### src/rtl/ccff_loader_pkg.sv
// Shared types, CRC constants and the serial CRC-16-CCITT step used by the
// CCFF bitstream loader.
package ccff_loader_pkg;

  localparam int CRC_W = 16;
  localparam logic [CRC_W-1:0] CRC_POLY = 16'h1021;
  localparam logic [CRC_W-1:0] CRC_INIT = 16'hFFFF;

  typedef enum logic [1:0] {
    ST_IDLE   = 2'd0,
    ST_LOAD   = 2'd1,
    ST_VERIFY = 2'd2,
    ST_FINISH = 2'd3
  } ccff_state_e;

  // MSB-feedback serial update, one data bit per call, no final XOR.
  function automatic logic [CRC_W-1:0] crc16_step(input logic [CRC_W-1:0] crc,
                                                  input logic bit_in);
    logic             fb;
    logic [CRC_W-1:0] sh;
    fb = crc[CRC_W-1] ^ bit_in;
    sh = {crc[CRC_W-2:0], 1'b0};
    return fb ? (sh ^ CRC_POLY) : sh;
  endfunction

endpackage

### src/rtl/ccff_crc16_serial.sv
// Bit-serial CRC-16-CCITT accumulator; clear has priority over enable.
module ccff_crc16_serial
  import ccff_loader_pkg::*;
(
  input  logic             prog_clk,
  input  logic             pReset_n,
  input  logic             enable,
  input  logic             clear,
  input  logic             bit_in,
  output logic [CRC_W-1:0] crc_out
);

  logic [CRC_W-1:0] crc_q;
  logic [CRC_W-1:0] crc_d;

  // Next-state selection for the CRC register.
  always_comb begin
    crc_d = crc_q;
    if (clear) begin
      crc_d = CRC_INIT;
    end else if (enable) begin
      crc_d = crc16_step(crc_q, bit_in);
    end else begin
      crc_d = crc_q;
    end
  end

  // CRC state register.
  always_ff @(posedge prog_clk or negedge pReset_n) begin
    if (!pReset_n) begin
      crc_q <= CRC_INIT;
    end else begin
      crc_q <= crc_d;
    end
  end

  assign crc_out = crc_q;

endmodule

### src/rtl/ccff_bitstream_loader.sv
// Serialises bitstream words into the CCFF chain head and optionally
// recirculates the chain once through its tail to CRC-check the contents.
module ccff_bitstream_loader
  import ccff_loader_pkg::*;
#(
  parameter int WORD_W    = 32,
  parameter int CHAIN_LEN = 1024
) (
  input  logic              prog_clk,
  input  logic              pReset_n,
  input  logic              start,
  input  logic              verify_en,
  input  logic [WORD_W-1:0] word_in,
  input  logic              word_valid,
  output logic              word_ready,
  output logic              ccff_head,
  output logic              ccff_shift_en,
  input  logic              ccff_tail,
  output logic              busy,
  output logic              done,
  output logic              error
);

  localparam int CNT_W = $clog2(CHAIN_LEN + 1);
  localparam int BIT_W = (WORD_W > 1) ? $clog2(WORD_W) : 1;
  localparam logic [CNT_W-1:0] CNT_LAST = CNT_W'(CHAIN_LEN - 1);
  localparam logic [BIT_W-1:0] BIT_LAST = BIT_W'(WORD_W - 1);

  ccff_state_e       state_q;
  logic [WORD_W-1:0] hold_q;
  logic              full_q;
  logic [BIT_W-1:0]  bit_idx_q;
  logic [CNT_W-1:0]  cnt_q;
  logic              verify_q;
  logic              error_q;

  logic              cnt_last_s;
  logic              word_last_s;
  logic              load_shift_s;
  logic              load_last_s;
  logic              hold_empty_s;
  logic              ready_s;
  logic              accept_s;
  logic              crc_clear_s;
  logic              mismatch_s;
  logic [CRC_W-1:0]  crc_load_s;
  logic [CRC_W-1:0]  crc_rb_s;

  assign cnt_last_s   = (cnt_q == CNT_LAST);
  assign word_last_s  = (bit_idx_q == BIT_LAST);
  assign load_shift_s = (state_q == ST_LOAD) && full_q;
  assign load_last_s  = load_shift_s && cnt_last_s;
  assign hold_empty_s = load_shift_s && (word_last_s || cnt_last_s);
  // A new word may land in the cycle the current one drains, but never on the final chain bit.
  assign ready_s      = (state_q == ST_LOAD) && (!full_q || (word_last_s && !cnt_last_s));
  assign accept_s     = word_valid && ready_s;
  assign crc_clear_s  = (state_q == ST_IDLE) && start;
  assign mismatch_s   = verify_q && (crc_load_s != crc_rb_s);

  ccff_crc16_serial u_crc_load (
    .prog_clk (prog_clk),
    .pReset_n (pReset_n),
    .enable   (load_shift_s),
    .clear    (crc_clear_s),
    .bit_in   (hold_q[0]),
    .crc_out  (crc_load_s)
  );

  ccff_crc16_serial u_crc_rb (
    .prog_clk (prog_clk),
    .pReset_n (pReset_n),
    .enable   (state_q == ST_VERIFY),
    .clear    (crc_clear_s),
    .bit_in   (ccff_tail),
    .crc_out  (crc_rb_s)
  );

  // Loader FSM with holding register, bit counters and sticky error flag.
  always_ff @(posedge prog_clk or negedge pReset_n) begin
    if (!pReset_n) begin
      state_q   <= ST_IDLE;
      hold_q    <= '0;
      full_q    <= 1'b0;
      bit_idx_q <= '0;
      cnt_q     <= '0;
      verify_q  <= 1'b0;
      error_q   <= 1'b0;
    end else begin
      case (state_q)
        ST_IDLE: begin
          if (start) begin
            state_q   <= ST_LOAD;
            verify_q  <= verify_en;
            error_q   <= 1'b0;
            cnt_q     <= '0;
            full_q    <= 1'b0;
            bit_idx_q <= '0;
          end
        end
        ST_LOAD: begin
          if (load_shift_s) begin
            cnt_q     <= cnt_q + CNT_W'(1);
            hold_q    <= {1'b0, hold_q[WORD_W-1:1]};
            bit_idx_q <= bit_idx_q + BIT_W'(1);
          end
          if (accept_s) begin
            hold_q    <= word_in;
            full_q    <= 1'b1;
            bit_idx_q <= '0;
          end else if (hold_empty_s) begin
            full_q <= 1'b0;
          end
          if (load_last_s) begin
            state_q <= verify_q ? ST_VERIFY : ST_FINISH;
            cnt_q   <= '0;
            full_q  <= 1'b0;
          end
        end
        ST_VERIFY: begin
          if (cnt_last_s) begin
            state_q <= ST_FINISH;
            cnt_q   <= '0;
          end else begin
            cnt_q <= cnt_q + CNT_W'(1);
          end
        end
        ST_FINISH: begin
          if (mismatch_s) begin
            error_q <= 1'b1;
          end
          state_q <= ST_IDLE;
        end
        default: begin
          state_q <= ST_IDLE;
        end
      endcase
    end
  end

  // Output decode from registered state; VERIFY closes the chain loop tail -> head.
  always_comb begin
    word_ready    = 1'b0;
    ccff_shift_en = 1'b0;
    ccff_head     = 1'b0;
    busy          = 1'b1;
    done          = 1'b0;
    case (state_q)
      ST_IDLE: begin
        busy = 1'b0;
      end
      ST_LOAD: begin
        word_ready    = ready_s;
        ccff_shift_en = full_q;
        ccff_head     = full_q && hold_q[0];
      end
      ST_VERIFY: begin
        ccff_shift_en = 1'b1;
        ccff_head     = ccff_tail;
      end
      ST_FINISH: begin
        done = 1'b1;
      end
      default: begin
        busy = 1'b0;
      end
    endcase
  end

  assign error = error_q || ((state_q == ST_FINISH) && mismatch_s);

endmodule

### config.mk
export PLATFORM = ihp-sg13g2
export DESIGN_NAME = ccff_bitstream_loader
export DESIGN_NICKNAME = d
export VERILOG_FILES = /design/src/rtl/ccff_loader_pkg.sv /design/src/rtl/ccff_crc16_serial.sv /design/src/rtl/ccff_bitstream_loader.sv
export SDC_FILE = /design/constraint.sdc
export NUM_CORES = 1
export LEC_CHECK = 0
export ABC_AREA = 1
export BUFFER_PORTS_ARGS = -buffer_cell sg13g2_buf_2
export CAP_MARGIN = 20
export CORE_MARGIN = 18
export CORE_UTILIZATION = 45
export CTS_CLUSTER_SIZE = 8
export DETAILED_ROUTE_END_ITERATION = 8
export GPL_TIMING_DRIVEN = 0
export PLACE_DENSITY = 0.65
export SLEW_MARGIN = 0
export SYNTH_ARGS = -nofsm -noshare
export SYNTH_HDL_FRONTEND = slang
export SYNTH_SLANG_ARGS = --single-unit
### constraint.sdc
create_clock -name prog_clk -period 2.4 [get_ports prog_clk]
set_input_delay 0.72 -clock prog_clk [delete_from_list [all_inputs] [get_ports prog_clk]]
set_output_delay 0.72 -clock prog_clk [all_outputs]
set_load 0.03 [all_outputs]
* Word level (Yosys, flattened, before mapping)
Cells that the tools add are included.
Storage, ports and cells: register bits after elaboration 85, bits in latches 0, memory bits (writable) 0, bits in read-only memories 0, input port bits 38, output and inout port bits 6, logic and storage cells 91, memories kept 0
Operators by class: add/subtract/negate cells 2, $mul 0, divide/modulo/power cells 0, order comparisons 0, equality and inequality tests 13, shift-type cells 0, mux-type cells 34, bitwise logic cells 4, reductions and logical operators 29
Operators with widths (count):
- 16-bit 2-to-1 mux | 4
- 32-bit 2-to-1 mux | 2
- 11-bit 2-to-1 mux | 4
- 11-bit one-hot mux with 3 select lines | 1
- 13-bit 2-to-1 mux | 2
- 16-bit inequality test | 1
- 5-bit 2-to-1 mux | 3
- 3-bit AND reduction | 5
- 11-bit by 1-bit adder with 11-bit output, second input constant | 1
- 11-bit by 10-bit == test with 1-bit output, second input constant | 1
- 1-bit logical AND | 10
- 5-bit one-hot mux with 2 select lines | 1
- 2-bit nonzero test | 5
- 1-bit 2-to-1 mux | 9
- 2-bit inequality test, second input constant | 4
- 1-bit one-hot mux with 2 select lines | 4
- 2-bit one-hot mux with 4 select lines | 1
- 2-bit 2-to-1 mux | 3
- 3-bit inequality test, second input constant | 2
- 3-bit inverter | 2
- 5-bit by 1-bit adder with 5-bit output, second input constant | 1
- 5-bit == test, second input constant | 1
- 2-bit == test, second input constant | 2
- 4-bit inequality test, second input constant | 1
- 7 further kinds | 12

* Logic depth before layout (Yosys ltp)
Gate-level depths: netlist of the first run.
depth in word-level cells 9, gate-level depth with buffers 12, mapped depth without buffers 12

* Cells and area by module
A second synthesis of the first run with hierarchy kept.
Unflattened totals: cells, all modules 490, area, all modules 7673.1 µm²
By module, submodules not included:
- ccff_bitstream_loader | instances 1, cells an instance 332, area each 5035.0 µm², sequential area each 2596.4 µm²
- ccff_crc16_serial | instances 2, cells an instance 79, area each 1319.1 µm², sequential area each 783.8 µm²

* Least setup slack after synthesis of the first run
No wires, ideal clock.
kind input-to-output, start point input start, end point output ccff_shift_en, data arrival time 1374 ps, required time 1680 ps, path slack 306 ps, cell stages on the path 4, path buffers 0, cells stage by stage nor2_1 -> nor2_1 -> inv_1 -> nor2_1
RTL lines:
- start, declared | line ccff_bitstream_loader.sv:11 | input logic start,
- end, declared | line ccff_bitstream_loader.sv:17 | output logic ccff_shift_en,

* Worst setup path after layout of the first run
start point register state_q[0], end point output ccff_head
On the way: word-level cells in the longest chain between the ends 2, elaborated cells between the ends (all ways) 3, classes of those cells eq/ne: 2; mux: 1
RTL lines:
- start, declared | line ccff_bitstream_loader.sv:29 | ccff_state_e state_q;
- start signal, assigned | line ccff_bitstream_loader.sv:114 | state_q <= verify_q ? ST_VERIFY : ST_FINISH;
- 2-bit == test or 2-bit by 1-bit == test with 1-bit output (tied branches) | line ccff_bitstream_loader.sv:147 | case (state_q)
- 1-bit one-hot mux with 2 select lines (*) | line ccff_bitstream_loader.sv:147
- end, declared | line ccff_bitstream_loader.sv:16 | output logic ccff_head,
Every way passes the cells marked *; elsewhere a longest branch is shown, timed or not.

==> run summary, run 1 <==
The global-route congestion overflow total is 0. The DRC violations left came out at 0. The number of fillers in the final layout is 958. The final weighted congestion of routability-driven global placement is 0.495. STA classifies the critical path endpoint as a primary output.

The footprint of the flip-flops and latches came out at 4170 um^2. The antenna diode count is 0. The tree is rooted in a sg13g2_buf_4. The number of cells produced by synthesis is 475. Prior to clock tree synthesis, the placed netlist has a worst setup slack of -0.0240 ns. The setup-violating endpoint count in the final report is 0. The signal arrival time at the worst endpoint is 1.53 ns. The number of well taps came out at 0.

The number of iterations in the first detailed-routing pass came out at 4. The dominant register cell in the synthesized netlist is sg13g2_dfrbpq_1. TritonCTS built the clock tree.

The global-route wire length before repair is 22000 um. The HPWL after detailed placement came out at 10300 um. The clock-pin transition on the worst setup and hold timing paths came out at 0.03 ns. The floorplan step set the die height to 167 um.

The routed via count divided by cell count is 5.83. The power density over the cells is 563 nW/um^2. The worst hold margin is 0.276 ns. The pin count of the biggest net entering global routing is 17. The number of vias in the routed layout came out at 3383. The initial antenna violation count is 0. Of all nets on the critical path, the largest fanout is 8. Across every metal layer, demand over resource in global routing totals 6.84%.

Detailed routing placed a total of 162 um of wire on Metal4. The die outline area came out at 27700 um^2. The clock drives 85 sinks. The detailed router finished its first iteration with 174 violations. A synthesized cell averages 16.1 um^2.

The worst ir drop on vdd is 10200 uV. The number of different library cells in the post-synthesis netlist came out at 25. The sum of negative setup slack came out at 0 ns. The max-fanout violation count came out at 1. Clock latency on the worst-skew pair, taken at its later pin, is 0.33 ns. The Metal2 layer wirelength in the final routing came out at 6960 um. The checks that failed: fanout limit. The multi-input combinational cell area came out at 2910 um^2. After detailed routing, the Metal3 layer carries 6380 um of wire. The count of pins over their slew limit is 0. Once the floorplan was initialized, standard cells occupied 45.9% of the core.

At the pin with the least slew margin, the transition time is 0.252 ns. The via count of the first global-routing pass came out at 3615. After detailed routing, the average wire length per cell comes to 23.3 um. Summed over all layers, the routed wires come to 13500 um.

Derived from the worst setup path, the maximum achievable clock frequency is 0.445 GHz. The net count after synthesis is 513. The area of the core came out at 16700 um^2. After floorplanning, the core was divided into 34 placement rows.

The final period demand of the worst path came out at 2.25 ns. The fraction of the yosys area taken by sequential cells came out at 54.3%. The run finished, with violations left. The hold buffer count at cts is 0. The width of the chip is 167 um. The growth of design area from synthesis to finish came out at 14.6%. The worst slew margin relative to its limit came out at 89.9%. The number of register bits inferred by synthesis came out at 85. The number of endpoints with negative hold slack in the final report is 0.

The count of warnings emitted by yosys came out at 1. STA puts the critical path data required time at 1.68 ns. The worst setup path is launched from a flop. Of the cells placed in the final design, the portion with a size suffix greater than 1 is 20.0%. The clock skew after layout came out at 0.00282 ns. The total of buffers placed on input and output ports is 43. The path type of the worst min-delay path is flop to flop. The total standard cell area after synthesis came out at 7670 um^2.

The final critical-path share of the clock period is 93.7%. The number of I/O pins is 44. The maximum number of buffers from clock root to sink is 2.

Setup repair after global routing left no endpoint under its margin. The worst-case register-to-register setup slack came out at 0.66 ns. The standby leakage power is 541 nW. The category of the most critical setup path is flop to primary output. The number of levels in the clock H-tree came out at 4. At the end of the flow, the number of nets in the layout was 609. Clock tree synthesis inserted a total of 17 buffers. The count of max-cap constraint violations is 0. The least setup slack across all paths after layout came out at 0.152 ns.

The count of nets left with antenna violations once routing finished came out at 0.
==> cells in the mapped netlist, types with 9 or more instances <==
cell type	instances	share of area, %
sg13g2_a21oi_1	48	5.7
sg13g2_a21oi_2	30	5.7
sg13g2_a22oi_1	9	1.3
sg13g2_buf_1	10	0.95
sg13g2_dfrbpq_1	85	54
sg13g2_inv_1	60	4.3
sg13g2_nand2_1	55	5.2
sg13g2_nand3_1	9	1.1
sg13g2_nor2_1	53	5.0
sg13g2_nor2b_1	24	2.8
sg13g2_o21ai_1	53	6.3
sg13g2_xnor2_1	9	1.7
==> kinds of logic after synthesis <==
group	Yosys count	share of synthesized area (%)
AOI/OAI and AO/OA	140	18.9
DFF	85	54.3
xor gates and xnor gates	11	2.08
buffers and inverters	80	7.95
and+or+nand+nor	159	16.8
==> cell usage in the layout, fill, tap and decap left out, types with 3 or more instances in the layout <==
| cell type | Yosys | routed |
|---|---|---|
| sg13g2_a21oi_2 | 30 | 30 |
| sg13g2_a22oi_1 | 9 | 9 |
| sg13g2_dfrbpq_1 | 85 | 84 |
| sg13g2_nand3_1 | 9 | 9 |
| sg13g2_buf_8 | 6 | 22 |
| sg13g2_nor2_1 | 53 | 50 |
| sg13g2_buf_1 | 10 | 42 |
| sg13g2_a21oi_1 | 48 | 48 |
| sg13g2_buf_2 | 1 | 44 |
| sg13g2_nand4_1 | 6 | 6 |
| sg13g2_inv_1 | 60 | 69 |
| sg13g2_nand2_1 | 55 | 54 |
| sg13g2_o21ai_1 | 53 | 53 |
| sg13g2_nor2b_1 | 24 | 24 |
| sg13g2_xnor2_1 | 9 | 9 |
| sg13g2_nand2_2 | 4 | 5 |
| sg13g2_inv_2 | 2 | 4 |
| sg13g2_nor2_2 | 1 | 4 |
| sg13g2_buf_4 | 0 | 3 |
==> report_power, final <==
group | switching (mW) | internal (mW)
registers | 0.139 | 2.50
clock network | 0.372 | 0.516
logic | 0.822 | 0.601
==> state kept, by name, summed over array words and instances (netlist names) <==
register / count
hold_q: 32
u_crc_load.crc_out: 16
u_crc_rb.crc_out: 16
cnt_q: 11
bit_idx_q: 5
state_q: 2
error_q: 1
full_q: 1
verify_q: 1
==> worst max-delay path: stages, from the launching register on <==
cell and delay [ns]:
sg13g2_dfrbpq_2 0.21, sg13g2_inv_1 0.07, sg13g2_nor2_2 0.10, sg13g2_inv_2 0.06, sg13g2_nor2_2 0.12, sg13g2_buf_4 0.16
sg13g2_buf_2 0.10, sg13g2_buf_4 0.12, sg13g2_nand2_2 0.06, sg13g2_o21ai_1 0.05, sg13g2_buf_2 0.14
==> area by class of cell <==
type / instances / area share (%)
sequential: 85 / 47.4
multi-input combinational: 310 / 33.1
timing repair buffer: 78 / 7.49
clock buffer: 17 / 4.46
inverter: 62 / 3.92
buffer: 17 / 2.97
clock inverter: 11 / 0.681
==> through the flow <==
stage / cells / util, % / power, mW / area, um^2
2_1_floorplan: 475 / - / 3.65 / 7670
3_3_place_gp: 518 / 48.2 / 3.95 / 8060
3_5_place_dp: 549 / 49.6 / 4.05 / 8280
4_1_cts: 578 / 52.5 / 4.96 / 8770
5_1_grt: 580 / 52.6 / 5.22 / 8790
6_report: 580 / 52.6 / 4.95 / 8790
==> repair_timing <==
item,in CTS,in global routing
cloned,0,0
pin swaps,1,3
resized for setup,8,3
setup buffers,1,3
endpoints found under the setup margin,2,3
==> path summary, 6_finish.rpt <==
| path | to | start | cells past startpoint |
|---|---|---|---|
| worst max register to register | hold_q[5] | cnt_q[1] | 12 |
| worst min register to register | cnt_q[10] | cnt_q[10] | 2 |
| min in group asynchronous | hold_q[23] | pReset_n | 3 |
| max in group asynchronous | full_q | pReset_n | 4 |
| worst min-delay path | cnt_q[10] | cnt_q[10] | 2 |
| worst max-delay path | ccff_head | state_q[0] | 10 |
==> layer usage <==
layer,vias up,track usage (%),share of wire [%]
Metal4,0,0.131,1.2
Metal3,39,11.4,47
Metal1,1830,-,-
Metal2,1514,16.4,52
Metal5,-,0,0
Power figures use the tool's default switching activity.
==> run 2, diff against run 1 <==
--- a/config.mk
+++ b/config.mk
@@ -13,7 +13,9 @@
 export CTS_CLUSTER_SIZE = 8
 export DETAILED_ROUTE_END_ITERATION = 8
 export GPL_TIMING_DRIVEN = 0
+export HOLD_SLACK_MARGIN = 0.12
 export PLACE_DENSITY = 0.65
+export REMOVE_ABC_BUFFERS = 1
 export SLEW_MARGIN = 0
 export SYNTH_ARGS = -nofsm -noshare
 export SYNTH_HDL_FRONTEND = slang
==> run 2 against run 1 <==
Against the previous run:
- the flow still finishes with violations (fanout limit)
- sequential power barely moved
- clock power rose by 0.8%
- clock skew rose by 0.0045 ns
- die area did not move
- critical path depth fell by 4
- cell area fell by 2.3%
- non-clock buffer count fell by 5
- fmax fell by 0.31%
- power fell by 2.7%
- worst setup slack got worse by 0.0070 ns
- final cell count fell by 0.86%
- combinational power fell by 9%
==> run summary, run 2 (synthesized netlist as in run 1, its figures left out) <==
The count of pins over their slew limit is 0 (unchanged). The library cell used most frequently in the layout, excluding fill and tap cells, is sg13g2_dfrbpq_1. The total of buffers placed on input and output ports is 43 (unchanged). The effective utilization at floorplan is 45.9% (unchanged).

The slowest stage of the critical path is the sg13g2_nor2_1 cell. The final net count came out at 604 (-0.82%). The count of buffer and inverter cells on the critical path came out at 3 (-3). The via count of the first global-routing pass is 3620 (+0.14%). The number of CTS-inserted buffers is 17 (unchanged). The instance area after placement is 8120 um^2 (-1.9%). The standard-cell row count came out at 34 (unchanged).

The remaining antenna violation count after routing was 0 (unchanged). The worst ir drop on vdd came to 6340 uV (-38%). The number of levels in the clock H-tree was 4 (unchanged). The hold buffer count at cts came out at 0 (unchanged).

The run finished, with violations left. The maximum number of buffers from clock root to sink came out at 2 (unchanged). On the critical path the largest part of the delay comes from simple AND/OR/NAND/NOR gates. The peak clock frequency supported by timing is 0.443 GHz (-0.31%). The buffer type at the clock tree root is sg13g2_buf_4. The area of the core came to 16700 um^2 (unchanged). The global router's overall resource usage came out at 6.66% (-0.18 points).

The number of fillers in the final layout is 971 (+1.4%). The checks that failed: fanout limit. The clock skew after layout is 0.00734 ns (+0.00452 ns). The number of sinks driven by the clock tree is 85 (unchanged).

The die outline area came to 27700 um^2 (unchanged). The worst hold margin was 0.278 ns (+0.00246 ns). The DRC violations left is 0 (unchanged).

The initial antenna violation count was 0 (unchanged). The number of endpoints with negative hold slack in the final report came out at 0 (unchanged). The global-route congestion overflow total came out at 0 (unchanged). The biggest cell delay along the critical path came out at 0.22 ns (about the same). The setup-violating endpoint count in the final report came out at 0 (unchanged). The critical path goes through buf_2 -> nor2_1 -> nor2_1 -> inv_2 -> nor2_2 -> buf_2. The final design instance area without fill is 8590 um^2 (-2.3%). The final critical-path share of the clock period came out at 94.0% (+0.29 points). The standby leakage power came out at 547 nW (+1.1%). TritonCTS built the clock tree. The power density over the cells is 561 nW/um^2 (-0.35%). In this run the worst hold path is classified as flop to flop.

The data required time of the critical path is 1.68 ns (about the same). The category of the most critical setup path is primary input to primary output. The transition time of the tightest slew-check pin came out at 0.263 ns (+0.0111 ns). The number of flip-flops under the largest register name is 32 (unchanged). The least setup slack across all paths after layout is 0.145 ns (-0.00703 ns). The final design utilization is 51.4% (-1.2 points). The signal arrival time at the worst endpoint came out at 1.54 ns (about the same). In the layout the commonest cells are sg13g2_dfrbpq_1, sg13g2_inv_1, sg13g2_nand2_1. STA classifies the critical path startpoint as a primary input.

The largest fanout of any net on the critical path is 8 (unchanged). The number of I/O pins came to 44 (unchanged). The antenna diode count is 0 (unchanged). The number of vias in the routed layout is 3328 (-1.6%). The count of max-cap constraint violations came to 0 (unchanged). The endpoint type of the worst setup path is a primary output.

The HPWL after detailed placement was 9880 um (-4.3%). The number of well taps is 0 (unchanged). The global-route wire length before repair is 21600 um (-2.0%).

The sum of negative setup slack is 0 ns (unchanged). The filler-free cell count of the finished design came out at 575 (-0.86%). The pin count of the biggest net entering global routing is 17 (unchanged). The growth of design area from synthesis to finish is 12.0%. The height of the chip came out at 167 um (unchanged).

The width of the chip is 167 um (unchanged). The clock-pin transition on the worst setup and hold timing paths is 0.04 ns (about the same). The routed via count divided by cell count is 5.79 (-0.77%). hold_q holds more flip-flops than any other register.

The max-fanout violation count came out at 1 (unchanged). The final period demand of the worst path came to 2.26 ns (+0.00703 ns). The iteration-0 DRC count of the detailed router is 145 (-17%). The number of iterations in the first detailed-routing pass is 4 (unchanged). The average routed wire per standard cell is 22.3 um (-4.4%).

The worst slew margin relative to its limit came out at 89.5% (-0.44 points). The share of post-route cells with drive strength above 1 is 17.6% (-2.4 points). The total power after layout was 4.82 mW (-2.7%).

The worst setup slack after placement was -0.0491 ns (-0.0252 ns). The number of placed instances with taps included is 546 (-0.55%). The insertion delay to the later sink of the worst-skew pair came to 0.34 ns (about the same).

The final weighted congestion of routability-driven global placement came out at 0.502 (+1.4%). The detailed-route wire length is 12800 um (-5.2%).
-- run 2: cell type report --
| cell class | instances | area [um^2] | area share [%] |
|---|---|---|---|
| Inverter | 62 | 343 | 3.99 |
| Multi-Input combinational cell | 310 | 2900 | 33.8 |
| Sequential cell | 85 | 4160 | 48.5 |
| Clock inverter | 11 | 59.9 | 0.697 |
| Timing Repair Buffer | 90 | 731 | 8.51 |
| Clock buffer | 17 | 392 | 4.56 |
-- run 2: what timing repair did --
action / CTS / global route
setup buffers: 0 / 1
hold endpoints to repair: 0 / 0
gates resized for setup: 1 / 1
pin swaps: 0 / 2
endpoints found under the setup margin: 1 / 2
-- run 2: report_power, final --
| group | internal [mW] | switching [mW] | total [mW] |
|---|---|---|---|
| sequential | 2.49 | 0.137 | 2.63 |
| clock | 0.516 | 0.378 | 0.895 |
| combinational | 0.519 | 0.771 | 1.29 |
-- run 2: final timing paths --
path	startpoint	end	slack, ns	cells after the start
setup / recovery	start	ccff_shift_en	0.14	6
hold / removal	cnt_q[10]	cnt_q[10]	0.28	2
setup reg to reg	cnt_q[1]	hold_q[17]	0.39	13
hold reg to reg	cnt_q[10]	cnt_q[10]	0.28	2
max in group asynchronous	pReset_n	hold_q[2]	1.17	4
min in group asynchronous	pReset_n	bit_idx_q[2]	0.87	3
-- run 2: worst register-to-register path, stage by stage, from the launching register on --
cell	delay [ns]
sg13g2_dfrbpq_1	0.19
sg13g2_nand2_2	0.08
sg13g2_nor3_2	0.14
sg13g2_nand4_1	0.23
sg13g2_nor3_2	0.14
sg13g2_nand3_1	0.17
sg13g2_nand2_2	0.06
sg13g2_a21oi_2	0.07
sg13g2_nand2_2	0.06
sg13g2_buf_1	0.19
sg13g2_buf_1	0.19
sg13g2_buf_1	0.23
sg13g2_nor2_1	0.09
sg13g2_a21oi_2	0.06
-- run 2: routing by layer --
| layer | GRT usage, % | wire length (um) | up-vias | part of all wire, % |
|---|---|---|---|---|
| Metal1 | - | - | 1813 | - |
| Metal2 | 16.4 | 6580 | 1473 | 51 |
| Metal3 | 10.9 | 6000 | 42 | 47 |
| Metal4 | 0.0655 | 219 | 0 | 1.7 |
| Metal5 | 0 | 0 | - | 0 |
==> run 3, diff against run 2 <==
--- a/config.mk
+++ b/config.mk
@@ -16,6 +16,7 @@
 export HOLD_SLACK_MARGIN = 0.12
 export PLACE_DENSITY = 0.65
 export REMOVE_ABC_BUFFERS = 1
+export SETUP_SLACK_MARGIN = 0.3
 export SLEW_MARGIN = 0
 export SYNTH_ARGS = -nofsm -noshare
 export SYNTH_HDL_FRONTEND = slang
==> run 3 against run 2 <==
Against the previous run:
- the flow still finishes with violations (fanout limit)
- utilization rose by 4.2 points
- clock power hardly changed
- final cell count increased by 12%
- sequential cell count is the same
- highest routed layer is now Metal5
==> run summary, run 3 (synthesized netlist as in run 1, its figures left out) <==
The number of flip-flops under the largest register name came to 32 (unchanged). The data required time of the critical path came out at 2.61 ns (+0.93 ns). The number of vias in the routed layout came out at 3661 (+10%). The worst setup path is launched from a flop. The standard-cell row count is 34 (unchanged). The Metal3 wirelength from detailed routing is 6300 um (+5.0%). The Metal2 layer wirelength in the final routing came to 7490 um (+14%). The peak clock frequency supported by timing was 0.423 GHz (-4.7%). The total of buffers placed on input and output ports came out at 43 (unchanged).

The number of CTS-inserted buffers is 17 (unchanged). The global-route congestion overflow total is 0 (unchanged). The flow ran to the end, but the final reports show violations. The signal arrival time at the worst endpoint is 2.57 ns (+1.03 ns). The via count of the first global-routing pass came to 3828 (+5.7%).

The effective utilization at floorplan is 45.9% (unchanged). The detailed-routed wire length on Metal4 is 688 um (+210%). The DRC violations left came to 0 (unchanged). The remaining antenna violation count after routing came out at 0 (unchanged). The power density over the cells came out at 533 nW/um^2 (-5.0%).

The endpoint type of the worst setup path is a flop. The die outline area is 27700 um^2 (unchanged). The width of the chip is 167 um (unchanged). The clock-pin transition on the worst setup and hold timing paths came to 0.03 ns (about the same).

The initial antenna violation count is 0 (unchanged). The total power after layout is 4.95 mW (+2.8%). The global-route wire length before repair is 23100 um (+7.1%). The number of iterations in the first detailed-routing pass was 4 (unchanged). The worst setup slack after placement came out at -0.0491 ns (unchanged). Compared with the post-synthesis result, the final layout area differs by 21.1%. The final weighted congestion of routability-driven global placement is 0.502 (unchanged). The largest fanout of any net on the critical path is 2 (-6).

The hold buffer count at cts is 0 (unchanged). The final net count was 673 (+11%). The standby leakage power is 518 nW (-5.2%). The pin count of the biggest net entering global routing is 17 (unchanged). The max-fanout violation count came out at 1 (unchanged). The setup-violating endpoint count in the final report came out at 0 (unchanged).

The number of levels in the clock H-tree came out at 4 (unchanged). The path class of the tightest hold or removal check is flop to flop. The biggest cell delay along the critical path was 0.19 ns (-0.03 ns).

The routed via count divided by cell count is 5.68 (-1.8%). Among all stages on the critical path, the largest delay is contributed by sg13g2_dfrbpq_2. The global router's overall resource usage is 7.15% (+0.49 points). The final critical-path share of the clock period came to 98.6% (+4.6 points). The buffer type at the clock tree root is sg13g2_buf_4.

The detailed-route wire length is 14500 um (+13%). The final reports fail on fanout limit. The least setup slack across all paths after layout is 0.0339 ns (-0.111 ns). The height of the chip is 167 um (unchanged). The area of the core came out at 16700 um^2 (unchanged).

The final period demand of the worst path came out at 2.37 ns (+0.111 ns). The worst setup path is of the flop to flop kind. The most common cell after layout, fill and taps aside is sg13g2_buf_1. Setup repair after global routing could not meet its margin everywhere. hold_q holds more flip-flops than any other register.

The worst-case register-to-register setup slack is 0.03 ns (-0.36 ns). The antenna diode count is 0 (unchanged). The iteration-0 DRC count of the detailed router was 193 (+33%). TritonCTS built the clock tree. The number of well taps came out at 0 (unchanged).

The count of buffer and inverter cells on the critical path is 23 (+20). The number of endpoints with negative hold slack in the final report came out at 0 (unchanged). The share of post-route cells with drive strength above 1 is 24.8% (+7.3 points).

The worst ir drop on vdd is 6340 uV (about the same). The average routed wire per standard cell is 22.5 um (+1.0%). The final design utilization came out at 55.6% (+4.2 points). The count of pins over their slew limit is 0 (unchanged). The cell family contributing the most delay on the critical path is buffers and inverters. The transition time of the tightest slew-check pin came out at 0.248 ns (-0.0151 ns). The number of I/O pins came to 44 (unchanged). The top cell types in the final layout, fill and taps aside, are sg13g2_buf_1, sg13g2_dfrbpq_1, sg13g2_inv_1.

The count of max-cap constraint violations came out at 0 (unchanged). The insertion delay to the later sink of the worst-skew pair came out at 0.33 ns (about the same). The HPWL after detailed placement came out at 9880 um (unchanged). The worst slew margin relative to its limit is 90.1% (+0.60 points). The clock skew after layout came out at 0.00364 ns (-0.00370 ns). The number of sinks driven by the clock tree came out at 85 (unchanged). The maximum number of buffers from clock root to sink is 2 (unchanged).

Counting stages on the worst path, the most repeated cell is sg13g2_buf_1.
## run 3: where the power goes
group          internal (mW)  switching (mW)
clock network          0.516           0.377
logic                  0.579           0.827
registers               2.51           0.141
total                   3.60            1.34
## run 3: metrics by stage
step	hold slack (ns)	TNS, ns	instance area [um^2]	std cells
floorplan	0.249	-2.46	7400	457
global placement	0.259	-26.87	7790	500
detailed placement	0.268	-0.0491	8120	546
CTS	0.280	0	9010	627
global route	0.302	-0.282	9290	644
finish	0.292	0	9290	644
## run 3: per-layer routing
layer	global-route usage [%]	part of all wire (%)	up-vias
Metal3	11.1	44	116
Metal1	-	-	1952
Metal2	18.2	52	1591
Metal4	0.246	4.8	2
Metal5	0	0.014	-
## run 3: tightest hold or removal path: cells and delay by family, from the launching register on
family	cells	cell delay, ns
DFF	1	0.18
AOI/OAI and AO/OA	2	0.09
## run 3: cell type report
class / instances / area, um^2
repair buffers: 159 / 1310
clock buffers: 17 / 392
clock inverters: 11 / 59.9
flip-flops and latches: 85 / 4200
multi-input cells: 310 / 2940
fillers: 915 / 7430
inverters: 62 / 381
## run 3: final timing paths
path	cells after the start	end	start
setup reg to reg	28	cnt_q[8]	cnt_q[1]
hold / removal	2	bit_idx_q[4]	bit_idx_q[4]
setup / recovery	28	cnt_q[8]	cnt_q[1]
hold reg to reg	2	bit_idx_q[4]	bit_idx_q[4]
min in group asynchronous	3	cnt_q[8]	pReset_n
max in group asynchronous	4	u_crc_rb.crc_out[9]	pReset_n
## run 3: repair_timing
item,4_1_cts,5_1_grt
setup endpoints to repair,4,20
setup buffers,53,17
resized for setup,10,61
pin swaps,8,20
